--- config.mk ---
export PLATFORM = asap7
export DESIGN_NAME = scan_chain_ctrl
export DESIGN_NICKNAME = d
export VERILOG_FILES = /design/src/rtl/scan_ctrl_pkg.sv /design/src/rtl/scan_shift_reg.sv /design/src/rtl/scan_chain_ctrl.sv
export SDC_FILE = /design/constraint.sdc
export NUM_CORES = 1
export LEC_CHECK = 0
export ABC_AREA = 1
export BUFFER_PORTS_ARGS = -buffer_cell BUFx3_ASAP7_75t_R
export CORE_MARGIN = 1
export CORE_UTILIZATION = 50
export CORNER = TC
export DETAILED_ROUTE_END_ITERATION = 16
export HOLD_SLACK_MARGIN = 12.0
export PLACE_DENSITY = 0.73
export SKIP_LAST_GASP = 1
export SLEW_MARGIN = 25
export SYNTH_ARGS = -nofsm -noshare
export SYNTH_HDL_FRONTEND = slang
export SYNTH_HIERARCHICAL = 1
export SYNTH_MINIMUM_KEEP_SIZE = 0
export SYNTH_SLANG_ARGS = --single-unit
export TNS_END_PERCENT = 10
--- constraint.sdc ---
# times in ps, capacitances in fF
create_clock -name clk_i -period 310 [get_ports clk_i]
set_input_delay 62 -clock clk_i [delete_from_list [all_inputs] [get_ports clk_i]]
set_output_delay 62 -clock clk_i [all_outputs]
set_load 3 [all_outputs]
--- src/rtl/scan_ctrl_pkg.sv ---
// ---------------------------------------------------------------------------
// scan_ctrl_pkg
// Shared types for the scan-chain driver.
//   scan_state_e        : controller state encoding
//   state_drives_chain(): 1 in the states where the chain shifts (scan_en high)
// ---------------------------------------------------------------------------
package scan_ctrl_pkg;

   typedef enum logic [2:0] {
      ST_IDLE      = 3'd0,
      ST_SHIFT_IN  = 3'd1,
      ST_CAPTURE   = 3'd2,
      ST_SHIFT_OUT = 3'd3,
      ST_DONE      = 3'd4
   } scan_state_e;

   // The chain is in scan mode only while a pattern moves in or a result moves out.
   function automatic logic state_drives_chain(input scan_state_e st);
      return (st == ST_SHIFT_IN) || (st == ST_SHIFT_OUT);
   endfunction

endpackage

--- src/rtl/scan_shift_reg.sv ---
// ---------------------------------------------------------------------------
// scan_shift_reg
// WIDTH-bit parallel-load, serial-in / serial-out shift register.
// Shifts towards the MSB: the MSB is the serial output, ser_i enters at bit 0.
// Ports:
//   clk_i, rst_i : clock, synchronous active-high reset (clears contents)
//   load_i       : parallel load from par_i (takes priority over shift)
//   par_i        : parallel load data
//   shift_i      : shift one position towards the MSB, ser_i into bit 0
//   ser_i        : serial input
//   par_o        : register contents
//   ser_o        : register MSB
// ---------------------------------------------------------------------------
module scan_shift_reg #(
   parameter int unsigned WIDTH = 8
) (
   input  logic             clk_i,
   input  logic             rst_i,
   input  logic             load_i,
   input  logic [WIDTH-1:0] par_i,
   input  logic             shift_i,
   input  logic             ser_i,
   output logic [WIDTH-1:0] par_o,
   output logic             ser_o
);

   logic [WIDTH-1:0] data_q;
   logic [WIDTH-1:0] data_d;
   logic [WIDTH-1:0] shifted;

   // A one-bit register has no lower bits to keep; it simply takes ser_i.
   generate
      if (WIDTH == 1) begin : g_one
         assign shifted = ser_i;
      end else begin : g_multi
         assign shifted = {data_q[WIDTH-2:0], ser_i};
      end
   endgenerate

   // Next-state selection: load wins over shift, otherwise hold.
   always_comb begin
      data_d = data_q;
      if (load_i) begin
         data_d = par_i;
      end else if (shift_i) begin
         data_d = shifted;
      end else begin
         data_d = data_q;
      end
   end

   // Storage with synchronous clear.
   always_ff @(posedge clk_i) begin
      if (rst_i) begin
         data_q <= '0;
      end else begin
         data_q <= data_d;
      end
   end

   assign par_o = data_q;
   assign ser_o = data_q[WIDTH-1];

endmodule

--- src/rtl/scan_chain_ctrl.sv ---
// ---------------------------------------------------------------------------
// scan_chain_ctrl
// Controlling end of a scan-flop chain. Loads a parallel pattern serially into
// the chain, optionally applies one functional capture cycle, then shifts the
// chain back out (flushing it with zeros) and presents the parallel result.
// Ports:
//   clk_i, rst_i  : clock, synchronous active-high reset
//   start_i       : request, accepted only while ready_o = 1
//   capture_en_i  : sampled with start_i; 1 = insert capture cycle
//   pattern_i     : bit k is destined for chain flop k (flop 0 next to scan_d_o)
//   ready_o       : idle, can accept a request
//   done_o        : one-cycle pulse, result_o valid
//   result_o      : bit k = value read from chain flop k
//   scan_en_o     : chain scan enable
//   scan_d_o      : serial data into chain flop 0
//   scan_q_i      : q of chain flop CHAIN_LEN-1
// All outputs are decoded from registers only.
// ---------------------------------------------------------------------------
module scan_chain_ctrl
   import scan_ctrl_pkg::*;
#(
   parameter int unsigned CHAIN_LEN = 8
) (
   input  logic                 clk_i,
   input  logic                 rst_i,
   input  logic                 start_i,
   input  logic                 capture_en_i,
   input  logic [CHAIN_LEN-1:0] pattern_i,
   output logic                 ready_o,
   output logic                 done_o,
   output logic [CHAIN_LEN-1:0] result_o,
   output logic                 scan_en_o,
   output logic                 scan_d_o,
   input  logic                 scan_q_i
);

   localparam int unsigned CNT_W = $clog2(CHAIN_LEN + 1);
   localparam logic [CNT_W-1:0] CNT_LAST = CNT_W'(CHAIN_LEN - 1);
   localparam logic [CNT_W-1:0] CNT_ONE  = CNT_W'(1);

   scan_state_e      state_q;
   scan_state_e      state_d;
   logic [CNT_W-1:0] cnt_q;
   logic [CNT_W-1:0] cnt_d;
   logic             cap_q;
   logic             cap_d;

   logic             accept;
   logic             cnt_last;
   logic             pat_shift;
   logic             res_shift;
   logic             pat_ser;
   logic [CHAIN_LEN-1:0] pat_par_unused;
   logic                 res_ser_unused;

   assign accept    = (state_q == ST_IDLE) && start_i;
   assign cnt_last  = (cnt_q == CNT_LAST);
   assign pat_shift = (state_q == ST_SHIFT_IN);
   assign res_shift = (state_q == ST_SHIFT_OUT);

   // Outgoing pattern: loaded on accept, MSB leaves first towards flop 0, so
   // after CHAIN_LEN shifts pattern bit k sits in flop k.
   scan_shift_reg #(
      .WIDTH (CHAIN_LEN)
   ) u_pattern_sr (
      .clk_i   (clk_i),
      .rst_i   (rst_i),
      .load_i  (accept),
      .par_i   (pattern_i),
      .shift_i (pat_shift),
      .ser_i   (1'b0),
      .par_o   (pat_par_unused),
      .ser_o   (pat_ser)
   );

   // Incoming result: flop CHAIN_LEN-1 arrives first and ends up at the MSB,
   // so result bit k holds flop k once CHAIN_LEN bits have been collected.
   scan_shift_reg #(
      .WIDTH (CHAIN_LEN)
   ) u_result_sr (
      .clk_i   (clk_i),
      .rst_i   (rst_i),
      .load_i  (1'b0),
      .par_i   ({CHAIN_LEN{1'b0}}),
      .shift_i (res_shift),
      .ser_i   (scan_q_i),
      .par_o   (result_o),
      .ser_o   (res_ser_unused)
   );

   // Sequencing: each shift phase lasts CHAIN_LEN cycles, the counter is
   // rearmed to zero whenever a shift phase ends so it never wraps.
   always_comb begin
      state_d = state_q;
      cnt_d   = cnt_q;
      cap_d   = cap_q;
      unique case (state_q)
         ST_IDLE: begin
            if (start_i) begin
               state_d = ST_SHIFT_IN;
               cnt_d   = '0;
               cap_d   = capture_en_i;
            end else begin
               state_d = ST_IDLE;
            end
         end
         ST_SHIFT_IN: begin
            if (cnt_last) begin
               cnt_d   = '0;
               state_d = cap_q ? ST_CAPTURE : ST_SHIFT_OUT;
            end else begin
               cnt_d   = cnt_q + CNT_ONE;
            end
         end
         ST_CAPTURE: begin
            state_d = ST_SHIFT_OUT;
         end
         ST_SHIFT_OUT: begin
            if (cnt_last) begin
               cnt_d   = '0;
               state_d = ST_DONE;
            end else begin
               cnt_d   = cnt_q + CNT_ONE;
            end
         end
         ST_DONE: begin
            state_d = ST_IDLE;
         end
         default: begin
            state_d = ST_IDLE;
            cnt_d   = '0;
            cap_d   = 1'b0;
         end
      endcase
   end

   // Controller state registers.
   always_ff @(posedge clk_i) begin
      if (rst_i) begin
         state_q <= ST_IDLE;
         cnt_q   <= '0;
         cap_q   <= 1'b0;
      end else begin
         state_q <= state_d;
         cnt_q   <= cnt_d;
         cap_q   <= cap_d;
      end
   end

   assign ready_o   = (state_q == ST_IDLE);
   assign done_o    = (state_q == ST_DONE);
   assign scan_en_o = state_drives_chain(state_q);
   // Zero is driven outside SHIFT_IN so SHIFT_OUT flushes the chain clean.
   assign scan_d_o  = pat_shift & pat_ser;

endmodule

# --- Yosys cells after proc, flatten, opt, wreduce, memory -nomap -nowiden ---
# Cells that the tools add are included.
totals:
  out_inout_bits: 12
  word_cells: 39
  in_bits: 13
  register_bits: 24
classes:
  eq_ne: 8
  addsub: 1
  bitwise: 3
  n_reduce_logical: 10
  muxes: 12
op_table:
  columns: ["op", "count"]
  rows:
  - ["8-bit two-way mux", 2]
  - ["3-bit case mux with 4 select lines", 1]
  - ["4-bit case mux with 3 select lines", 1]
  - ["4-bit two-way mux", 2]
  - ["3-bit by 2-bit == test with 1-bit output, second input constant", 2]
  - ["3-bit two-way mux", 2]
  - ["2-bit inequality test, second input constant", 3]
  - ["2-bit AND reduction", 3]
  - ["4-bit by 1-bit adder with 4-bit output, second input constant", 1]
  - ["4-bit by 3-bit == test with 1-bit output, second input constant", 1]
  - ["2-bit OR reduction", 2]
  - ["4-bit OR reduction", 1]
  - ["3-bit by 1-bit == test with 1-bit output, second input constant", 1]
  - ["3-bit == test, second input constant", 1]
  - ["3-bit zero test", 1]
  - ["1-bit two-way mux", 3]
  - ["1-bit NOT", 2]
  - ["1-bit case mux with 2 select lines", 1]
  - ["2-bit nonzero test", 1]
  - ["1-bit AND", 1]
  - ["1-bit logical AND", 1]
  - ["1-bit logical OR", 1]

# --- Logic depth before layout (Yosys ltp) ---
# Gate-level depths: netlist (run 1).
depth:
  word_depth: 4
  mapped_depth: 8
  mapped_depth_nobuf: 6

# --- By module ---
# Netlist (run 1), hierarchy kept.
modules_own_cells:
  columns: ["mod", "area_each_um2", "instances", "cells_each", "seq_area_each_um2"]
  rows:
  - ["scan_shift_reg", 6.969, 2, 58, 2.333]
  - ["scan_chain_ctrl", 7.625, 1, 61, 2.333]

# --- Worst setup path before layout (run 1) ---
# No wires, ideal clock.
synth_path:
  kind: "register to register"
  start: "register state_q[0]"
  end: "register u_pattern_sr.data_q[3], in the netlist u_pattern_sr/par_o[3]"
  setup_ps: 21.5
  stages_incl_launch_ff: 7
  path_buffers: 1
  t_arrival_ps: 217.5
  period_less_slack_ps: 238.9
  t_required_ps: 288.5
  setup_slack_ps: 71.1
  path_cell_list: "DFFHQNx1 NAND2x2 NOR2x2 AND2x4 BUFx3 OR3x1 AOI21x1"
synth_between:
  elab_chain_cells: 3
  word_cells_on_any_way: 5
  cone_classes: "eq/ne (1); mux (1); reduce/logical (3)"
synth_lines:
  columns: ["item", "line", "text"]
  rows:
  - ["start, declared", "scan_chain_ctrl.sv:41", "scan_state_e state_q;"]
  - ["start signal, assigned", "scan_chain_ctrl.sv:144", "state_q <= state_d;"]
  - ["3-bit zero test (*)", null, null]
  - ["via ready_o", "scan_chain_ctrl.sv:29", "output logic ready_o,"]
  - ["1-bit logical AND (*)", "scan_chain_ctrl.sv:56", "assign accept = (state_q == ST_IDLE) && start_i;"]
  - ["via accept", "scan_chain_ctrl.sv:48", "logic accept;"]
  - ["8-bit two-way mux or 2-bit nonzero test (tied branches)", null, null]
  - ["end signal, assigned", "scan_shift_reg.sv:57", "data_q <= data_d;"]
  - ["end, declared", "scan_shift_reg.sv:27", "logic [WIDTH-1:0] data_q;"]
# The timed path passes the listed nets; every way through them passes the cells marked *.
# A chain may end at the register's enable or synchronous reset.

# --- Worst setup path after layout (run 1) ---
layout_path:
  start: "register state_q[2]"
  end: "output scan_d_o"
layout_between:
  elab_chain_cells: 2
layout_lines:
  columns: ["item", "line", "text"]
  rows:
  - ["3-bit by 1-bit == test with 1-bit output", "scan_chain_ctrl.sv:58", "assign pat_shift = (state_q == ST_SHIFT_IN);"]
  - ["1-bit AND", "scan_chain_ctrl.sv:154", "assign scan_d_o = pat_shift & pat_ser;"]
  - ["end, declared", "scan_chain_ctrl.sv:33", "output logic scan_d_o,"]
# Every way passes these cells.

==> results of run 1 <==
==> worst register-to-register path: stages, from the launching register on <==
cell	delay (ps)
DFFHQNx1	83
INVx2	22
AND3x1	70
OR2x2	44
OAI21x1	13
AOI21x1	13
==> state kept, by name, indices dropped and copies added, names as in the netlist <==
| signal | cells |
|---|---|
| cap_q | 1 |
| cnt_q | 4 |
| state_q | 3 |
| u_pattern_sr/par_o | 8 |
| u_result_sr/par_o | 8 |
==> cell usage in the layout, fill, tap and decap left out, drive strengths merged <==
cell type / count
OR2: 2
NOR3: 2
INV: 28
BUF: 27
TIELO: 11
OR3: 18
AND4: 1
AND5: 1
AND2: 17
AOI21: 35
OAI21: 5
OA21: 2
DFFHQN: 24
AO21: 4
XOR2: 1
NOR2: 12
NAND2: 6
AND3: 4
==> final cells by class <==
class,instances,area share (%)
repair buffers,24,8.64
tie cells,11,1.98
flip-flops and latches,24,28.8
clock buffers,3,0.900
multi-input cells,110,48.3
inverters,27,5.58
clock inverters,1,0.300
well taps,46,5.52
==> stage by stage <==
step | setup slack (ps) | hold slack (ps) | std cells | power [mW]
after global placement | 64.4 | 65.1 | 242 | 0.212
after CTS | 10.4 | 26.6 | 246 | 0.252
after global routing | 4.00 | 24.4 | 246 | 0.259
final | 10.9 | 25.8 | 246 | 0.250
after floorplan | 71.1 | 62.5 | 184 | 0.208
after detailed placement | 58.2 | 65.4 | 242 | 0.214
==> per-layer routing <==
metal	GRT usage (%)	vias to the layer above	share of wire [%]
M1	-	597	-
M5	1.49	0	2.4
M6	0	0	0
M2	12.8	734	38
M7	0	-	0
M4	2.13	13	6.4
M3	13.5	48	52
==> worst paths after layout <==
path	end	slack (ps)	depth (start not counted)
max	scan_d_o	11	4
min	u_result_sr/par_o[0]	26	3
max reg2reg	u_pattern_sr/par_o[4]	53	5
min reg2reg	state_q[0]	65	2
==> power breakdown <==
group / switching, mW / leakage [nW] / internal [mW]
Combinational: 0.0574 / 14.9 / 0.0379
Clock: 0.0295 / 0.281 / 0.0115
Sequential: 0.00934 / 5.36 / 0.105
Total: 0.0962 / 20.6 / 0.154
==> results.md, run 1 <==
* Width of the die at 8.54 µm
* Die height at 8.54 µm
* Crit path DAT at 237 ps
* Total wire length at 330 µm
* CTS clk-pin slew, worst paths at 45 ps
* Fillers at 239
* Number of detailed-route iterations in the first pass at 2
* Fin Setup TNS at 0 ps
* DR WL/cell at 1.34 µm
* Buf/Inv on CP at 2
* CP top delay family: flip-flops
* Rows at 23
* Max Cap Viol at 0
* Critical path startpoint category: register
* Port bufs at 24
* Peak VDD IR at 3.93 mV
* Hold path startpoint: scan_q_i
* Latest clock arrival within the worst-skew pair at 51 ps
* Synth Warn # at 34
* Gr usage total at 6.20%
* PD cells at 10300 mW/mm²
* # resized after CTS at 0
* Achievable Freq at 3340 MHz
* Final #Nets at 214
* Clk sinks at 24
* WP data required at 248 ps
* Vias in the first global route at 1404
* Mean post-synth cell area at 0.123 µm²
* TritonCTS clock tree: done
* CTS buffer count at 3
* Post-Syn Area at 21.4 µm²
* Min-Delay Path Class: in -> reg
* Drt drc at 0
* Ratio of cells with drive above 1 in the final layout at 33.0%
* CP cell instances: INVx4 -> NOR2x2 -> AND3x1 -> BUFx3
* Minimum clock period at 299 ps
* Clock buffer depth at 2
* Worst r2r src: state_q[0]
* Final instance area at 24.3 µm²
* Worst setup path start: state_q[2]
* Area of the multi-input gates at 11.7 µm²
* Via count at 1392
* Post-DP Area at 24.0 µm²
* Post-cts hold buffer count at 0
* Worst-case headroom to the max-slew limit at 66.8%
* CTS H-tree depth at 1
* CP max FO at 6
* Final setup vio count at 0
* Outcome: complete, no violations
* Final Skew at 5.53 ps
* Critical path type: reg -> out
* Fin crit share at 96.5%
* Setup crit end kind: primary output
* Post-route M2 wirelength at 127 µm
* Final Hold Viols at 0
* Placer congestion estimate at 0.496
* HPWL after detailed placement at 261 µm
* First-pass GRT wire length at 573 µm
* Register area at 7.00 µm²
* Diode count at 0
* Leakage at 20.6 nW
* Wire length on M4 at 21 µm
* GRT overflow at 0
* Finished Core Util at 60.4%
* DRT antenna net count at 0
* Syn Inst Count at 174
* Largest net degree at the start of global routing at 24
* Area grow syn2layout at 13.6%
* CP max stage delay at 87 ps
* Setup bufs post-CTS at 0
* CTS Root Buffer Type: BUFx2
* Initial Util at 53.2%
* I/O Pins at 25
* CP max-delay cell: DFFHQNx1
* Worst-margin pin slew at 106 ps
* WL M3 at 172 µm
* Vias/cell at 5.66
* DRT iter0 DRCs at 18
* RSZ-0062 raised after global routing: false
* Die area at 73.0 µm²
* Core Box Area at 40.2 µm²
* Fin. max-slew vios at 0
No activity file was read; power rests on OpenSTA's default activity.
==> run 2: changes to the inputs <==
--- a/config.mk
+++ b/config.mk
@@ -7,12 +7,13 @@
 export LEC_CHECK = 0
 export ABC_AREA = 1
 export BUFFER_PORTS_ARGS = -buffer_cell BUFx3_ASAP7_75t_R
+export CAP_MARGIN = 20
 export CORE_MARGIN = 1
-export CORE_UTILIZATION = 50
+export CORE_UTILIZATION = 57
 export CORNER = TC
 export DETAILED_ROUTE_END_ITERATION = 16
 export HOLD_SLACK_MARGIN = 12.0
-export PLACE_DENSITY = 0.73
+export PLACE_DENSITY = 0.81
 export SKIP_LAST_GASP = 1
 export SLEW_MARGIN = 25
 export SYNTH_ARGS = -nofsm -noshare
==> results.md, run 2 (same netlist as run 1, synthesis figures left out) <==
* Wire length on M4 at 14 µm (-33%)
* First-pass GRT wire length at 576 µm (+0.52%)
* Die area at 66.0 µm² (-9.5%)
* CP max-delay cell: DFFHQNx1
* Max layer used: M5
* Final Hold Viols at 0 (unchanged)
* CP max stage delay at 87 ps (about the same)
* Placer congestion estimate at 0.499 (+0.56%)
* Finished Core Util at 67.6% (+7.2 points)
* DRT antenna net count at 0 (unchanged)
* Fin Setup TNS at 0 ps (unchanged)
* Port bufs at 24 (unchanged)
* CP cell instances: INVx4 -> NOR2x2 -> AND3x1 -> BUFx3
* Min-Delay Path Class: in -> reg
* Vias/cell at 5.66 (about the same)
* DR WL/cell at 1.37 µm (+2.0%)
* Total wire length at 334 µm (+1.2%)
* WL M3 at 172 µm (unchanged)
* Leakage at 20.6 nW (+0.29%)
* Number of detailed-route iterations in the first pass at 3 (+1)
* PD cells at 10500 mW/mm² (+1.5%)
* Final Skew at 4.52 ps (-1.01 ps)
* Critical path startpoint category: register
* Critical path type: reg -> out
* RSZ-0062 raised after global routing: false
* Peak VDD IR at 2.63 mV (-33%)
* Max Cap Viol at 0 (unchanged)
* Final setup vio count at 0 (unchanged)
* Via count at 1381 (-0.79%)
* CTS buffer count at 3 (unchanged)
* CP top delay family: flip-flops
* Outcome: complete, no violations
* Post-cts hold buffer count at 0 (unchanged)
* Diode count at 0 (unchanged)
* Minimum clock period at 299 ps (+0.124 ps)
* CP max FO at 6 (unchanged)
* Buf/Inv on CP at 2 (unchanged)
* Core Box Area at 35.9 µm² (-11%)
* Register-to-Register Path Depth at 5 (unchanged)
* Clk sinks at 24 (unchanged)
* Area of the multi-input gates at 11.7 µm² (unchanged)
* Die height at 8.13 µm (-4.9%)
* Drt drc at 0 (unchanged)
* Hold path startpoint: scan_q_i
* Achievable Freq at 3340 MHz (about the same)
* Area grow syn2layout at 13.5% (about the same)
* Gr usage total at 6.68% (+0.48 points)
* WP depth at 4 (unchanged)
* CTS H-tree depth at 1 (unchanged)
* Vias in the first global route at 1444 (+2.8%)
* CTS clk-pin slew, worst paths at 42 ps (-3 ps)
* Rows at 22 (-4.3%)
* WP data required at 248 ps (about the same)
* Largest net degree at the start of global routing at 24 (unchanged)
* Fin crit share at 96.5% (about the same)
* Width of the die at 8.13 µm (-4.9%)
* Worst setup path start: state_q[2]
* HPWL after detailed placement at 263 µm (+0.92%)
* Commonest non-fill, non-tap cells in the layout: AOI21x1, DFFHQNx1, BUFx3
* TritonCTS clock tree: done
* I/O Pins at 25 (unchanged)
* Crit path DAT at 237 ps (about the same)
* Clock buffer depth at 2 (unchanged)
* Worst r2r src: state_q[0]
* Worst-margin pin slew at 106 ps (-0.0198 ps)
* Fin. max-slew vios at 0 (unchanged)
* Final #Nets at 214 (unchanged)
* Post-route M2 wirelength at 134 µm (+5.5%)
* Leading cell type in the layout, fill and taps excluded: AOI21x1
* CTS Root Buffer Type: BUFx2
* Ratio of cells with drive above 1 in the final layout at 33.0% (unchanged)
* DRT iter0 DRCs at 21 (+3)
* # resized after CTS at 0 (unchanged)
* GRT overflow at 0 (unchanged)
* Fillers at 212 (-11%)
* Setup bufs post-CTS at 0 (unchanged)
* Worst-case headroom to the max-slew limit at 66.8% (about the same)
* Register area at 7.00 µm² (unchanged)
* Setup crit end kind: primary output
* Initial Util at 59.6% (+6.4 points)
* Hold path depth at 3 (unchanged)
* Latest clock arrival within the worst-skew pair at 50 ps (about the same)
run 2: changes by cell type in the layout (fill, tap and decap cells not counted), sizes merged:
cell,previous run,this run
BUF,27,28
INV,28,27
run 2: power by group:
part | internal [mW] | total [mW] | leakage, nW | switching, mW
Clock | 0.0159 | 0.0443 | 0.341 | 0.0283
Sequential | 0.105 | 0.114 | 5.36 | 0.00912
Combinational | 0.0379 | 0.0958 | 14.9 | 0.0579
run 2: final timing paths:
check / endpoint / slack (ps)
setup / recovery: scan_d_o / 11
hold / removal: u_result_sr/par_o[0] / 28
setup reg to reg: u_pattern_sr/par_o[4] / 48
hold reg to reg: state_q[2] / 64
run 2: cell type report:
cell class / instances / share of cell area, %
timing repair buffer: 24 / 8.64
inverter: 27 / 5.58
multi-input combinational: 110 / 48.3
sequential: 24 / 28.8
tap: 44 / 5.28
clock buffer: 4 / 1.38
tie: 11 / 1.98
run 2: metrics by stage:
| step | hold WS (ps) | area [µm²] | power, mW | worst slack (ps) | cells |
|---|---|---|---|---|---|
| 6_report | 28.3 | 24.3 | 0.254 | 10.8 | 244 |
| 5_1_grt | 25.9 | 24.3 | 0.262 | 4.24 | 244 |
| 4_1_cts | 27.3 | 24.3 | 0.255 | 9.65 | 244 |
| 3_5_place_dp | 65.6 | 24.0 | 0.214 | 58.2 | 240 |
| 3_3_place_gp | 65.1 | 24.0 | 0.212 | 64.9 | 240 |
| 2_1_floorplan | 62.5 | 21.8 | 0.208 | 71.1 | 184 |
run 2: per-layer routing:
metal,vias up,global-route usage (%)
M2,719,13.8
M5,0,2.62
M4,16,1.87
M6,0,0
M3,49,14.1
M7,-,0
M1,597,-
run 2: worst min-delay path, stage by stage:
cell     delay (ps)
BUFx3            14
AOI21x1          12
AOI21x1          10
==> run 3: changes to the inputs <==
--- a/config.mk
+++ b/config.mk
@@ -5,15 +5,15 @@
 export SDC_FILE = /design/constraint.sdc
 export NUM_CORES = 1
 export LEC_CHECK = 0
-export ABC_AREA = 1
 export BUFFER_PORTS_ARGS = -buffer_cell BUFx3_ASAP7_75t_R
 export CAP_MARGIN = 20
+export CORE_ASPECT_RATIO = 1.2
 export CORE_MARGIN = 1
-export CORE_UTILIZATION = 57
+export CORE_UTILIZATION = 56
 export CORNER = TC
 export DETAILED_ROUTE_END_ITERATION = 16
 export HOLD_SLACK_MARGIN = 12.0
-export PLACE_DENSITY = 0.81
+export PLACE_DENSITY = 0.8
 export SKIP_LAST_GASP = 1
 export SLEW_MARGIN = 25
 export SYNTH_ARGS = -nofsm -noshare
==> results.md, run 3 <==
* Synth Warn # at 34 (unchanged)
* Die area at 63.0 µm² (-4.7%)
* Gr usage total at 6.43% (-0.24 points)
* RSZ-0062 raised after global routing: false
* Hold path depth at 2 (-1)
* Ratio of cells with drive above 1 in the final layout at 26.3% (-6.7 points)
* Vias/cell at 5.63 (-0.51%)
* # resized after CTS at 0 (unchanged)
* Placer congestion estimate at 0.499 (about the same)
* Leakage at 19.9 nW (-3.5%)
* Leading cell type in the layout, fill and taps excluded: INVx1
* Mean post-synth cell area at 0.117 µm² (-4.8%)
* PD cells at 8330 mW/mm² (-20%)
* Fin. max-slew vios at 0 (unchanged)
* I/O Pins at 25 (unchanged)
* CTS clk-pin slew, worst paths at 44 ps (+2 ps)
* Min-Delay Path Class: in -> reg
* Area grow syn2layout at 15.4%
* Total wire length at 316 µm (-5.4%)
* Worst-margin pin slew at 76.5 ps (-29.7 ps)
* Post-route M2 wirelength at 117 µm (-13%)
* Outcome: complete, no violations
* Crit path DAT at 239 ps (+2 ps)
* Finished Core Util at 68.4% (+0.81 points)
* Final #Nets at 212 (-0.93%)
* Clk sinks at 24 (unchanged)
* DRT antenna net count at 0 (unchanged)
* DRT iter0 DRCs at 59 (+180%)
* Max layer used: M5
* TritonCTS clock tree: done
* Core Box Area at 33.2 µm² (-7.6%)
* HPWL after detailed placement at 254 µm (-3.5%)
* Setup bufs post-CTS at 0 (unchanged)
* Syn Inst Count at 168 (-3.4%)
* Commonest non-fill, non-tap cells in the layout: INVx1, AO21x1, BUFx3
* Latest clock arrival within the worst-skew pair at 50 ps (about the same)
* WL M3 at 163 µm (-5.2%)
* Peak VDD IR at 5.23 mV (+99%)
* Largest net degree at the start of global routing at 16 (-33%)
* Achievable Freq at 3320 MHz (-0.55%)
* Number of detailed-route iterations in the first pass at 2 (-1)
* Clock buffer depth at 2 (unchanged)
* WP data required at 248 ps (about the same)
* Width of the die at 7.41 µm (-8.8%)
* Final setup vio count at 0 (unchanged)
* Drt drc at 0 (unchanged)
* Rows at 23 (+4.5%)
* Max Cap Viol at 0 (unchanged)
* Fin Setup TNS at 0 ps (unchanged)
* Fin crit share at 97.0% (+0.53 points)
* Diode count at 0 (unchanged)
* DR WL/cell at 1.30 µm (-5.4%)
* First-pass GRT wire length at 539 µm (-6.4%)
* Vias in the first global route at 1346 (-6.8%)
* Die height at 8.49 µm (+4.5%)
* Wire length on M4 at 19 µm (+36%)
* Setup crit end kind: primary output
* Worst-case headroom to the max-slew limit at 76.1% (+9.3 points)
* CP max FO at 9 (+3)
* Register-to-Register Path Depth at 5 (unchanged)
* CTS buffer count at 3 (unchanged)
* Critical path startpoint category: register
* Final Skew at 5.31 ps (+0.781 ps)
* Critical path type: reg -> out
* GRT overflow at 0 (unchanged)
* Minimum clock period at 301 ps (+1.64 ps)
* Port bufs at 24 (unchanged)
* CTS H-tree depth at 1 (unchanged)
* CTS Root Buffer Type: BUFx2
* Post-Syn Area at 19.7 µm² (-8.0%)
* Final Hold Viols at 0 (unchanged)
* Post-cts hold buffer count at 0 (unchanged)
* Via count at 1374 (-0.51%)
* Initial Util at 59.3% (-0.29 points)
==> run 3: critical path: stages (launching register included) <==
cell and delay [ps]:
DFFHQNx1 90, AND3x1 50, AND2x2 27, BUFx3 20
==> run 3: path summary, 6_finish.rpt <==
kind                            to       start  slack (ps)
min                       cnt_q[0]       rst_i          21
min reg2reg               cnt_q[3]    cnt_q[3]          63
max reg2reg  u_pattern_sr/par_o[4]  state_q[1]          64
max                       scan_d_o  state_q[1]           9
==> run 3: cell type report <==
type / instances / area (µm²)
sequential: 24 / 7.00
timing repair buffer: 28 / 2.45
fill: 198 / 10.5
clock inverter: 1 / 0.0729
clock buffer: 3 / 0.219
tap: 46 / 1.34
inverter: 29 / 1.27
multi-input combinational: 103 / 9.93
tie: 10 / 0.437
==> run 3: per-stage QoR <==
step | power (mW) | instance area, µm² | instances | worst slack [ps] | hold slack, ps
final | 0.189 | 22.7 | 244 | 9.16 | 20.8
after detailed placement | 0.153 | 22.4 | 240 | 68.2 | 65.2
after global routing | 0.195 | 22.7 | 244 | 1.52 | 19.6
after CTS | 0.190 | 22.7 | 244 | 9.25 | 21.8
after global placement | 0.152 | 22.4 | 240 | 75.4 | 62.9
after floorplan | 0.146 | 20.1 | 177 | 67.2 | 56.7
==> run 3: metal layers <==
layer  track usage (%)  up-vias
M7                   0        -
M4                1.72       14
M6                   0        0
M2                12.8      718
M3                14.1       53
M5                2.49        0
M1                   -      589
==> run 3: report_power, final <==
group	total (mW)	switching (mW)	internal, mW
Sequential	0.102	0.00440	0.0979
Clock	0.0404	0.0289	0.0115
Combinational	0.0466	0.0231	0.0235
Total	0.189	0.0564	0.133
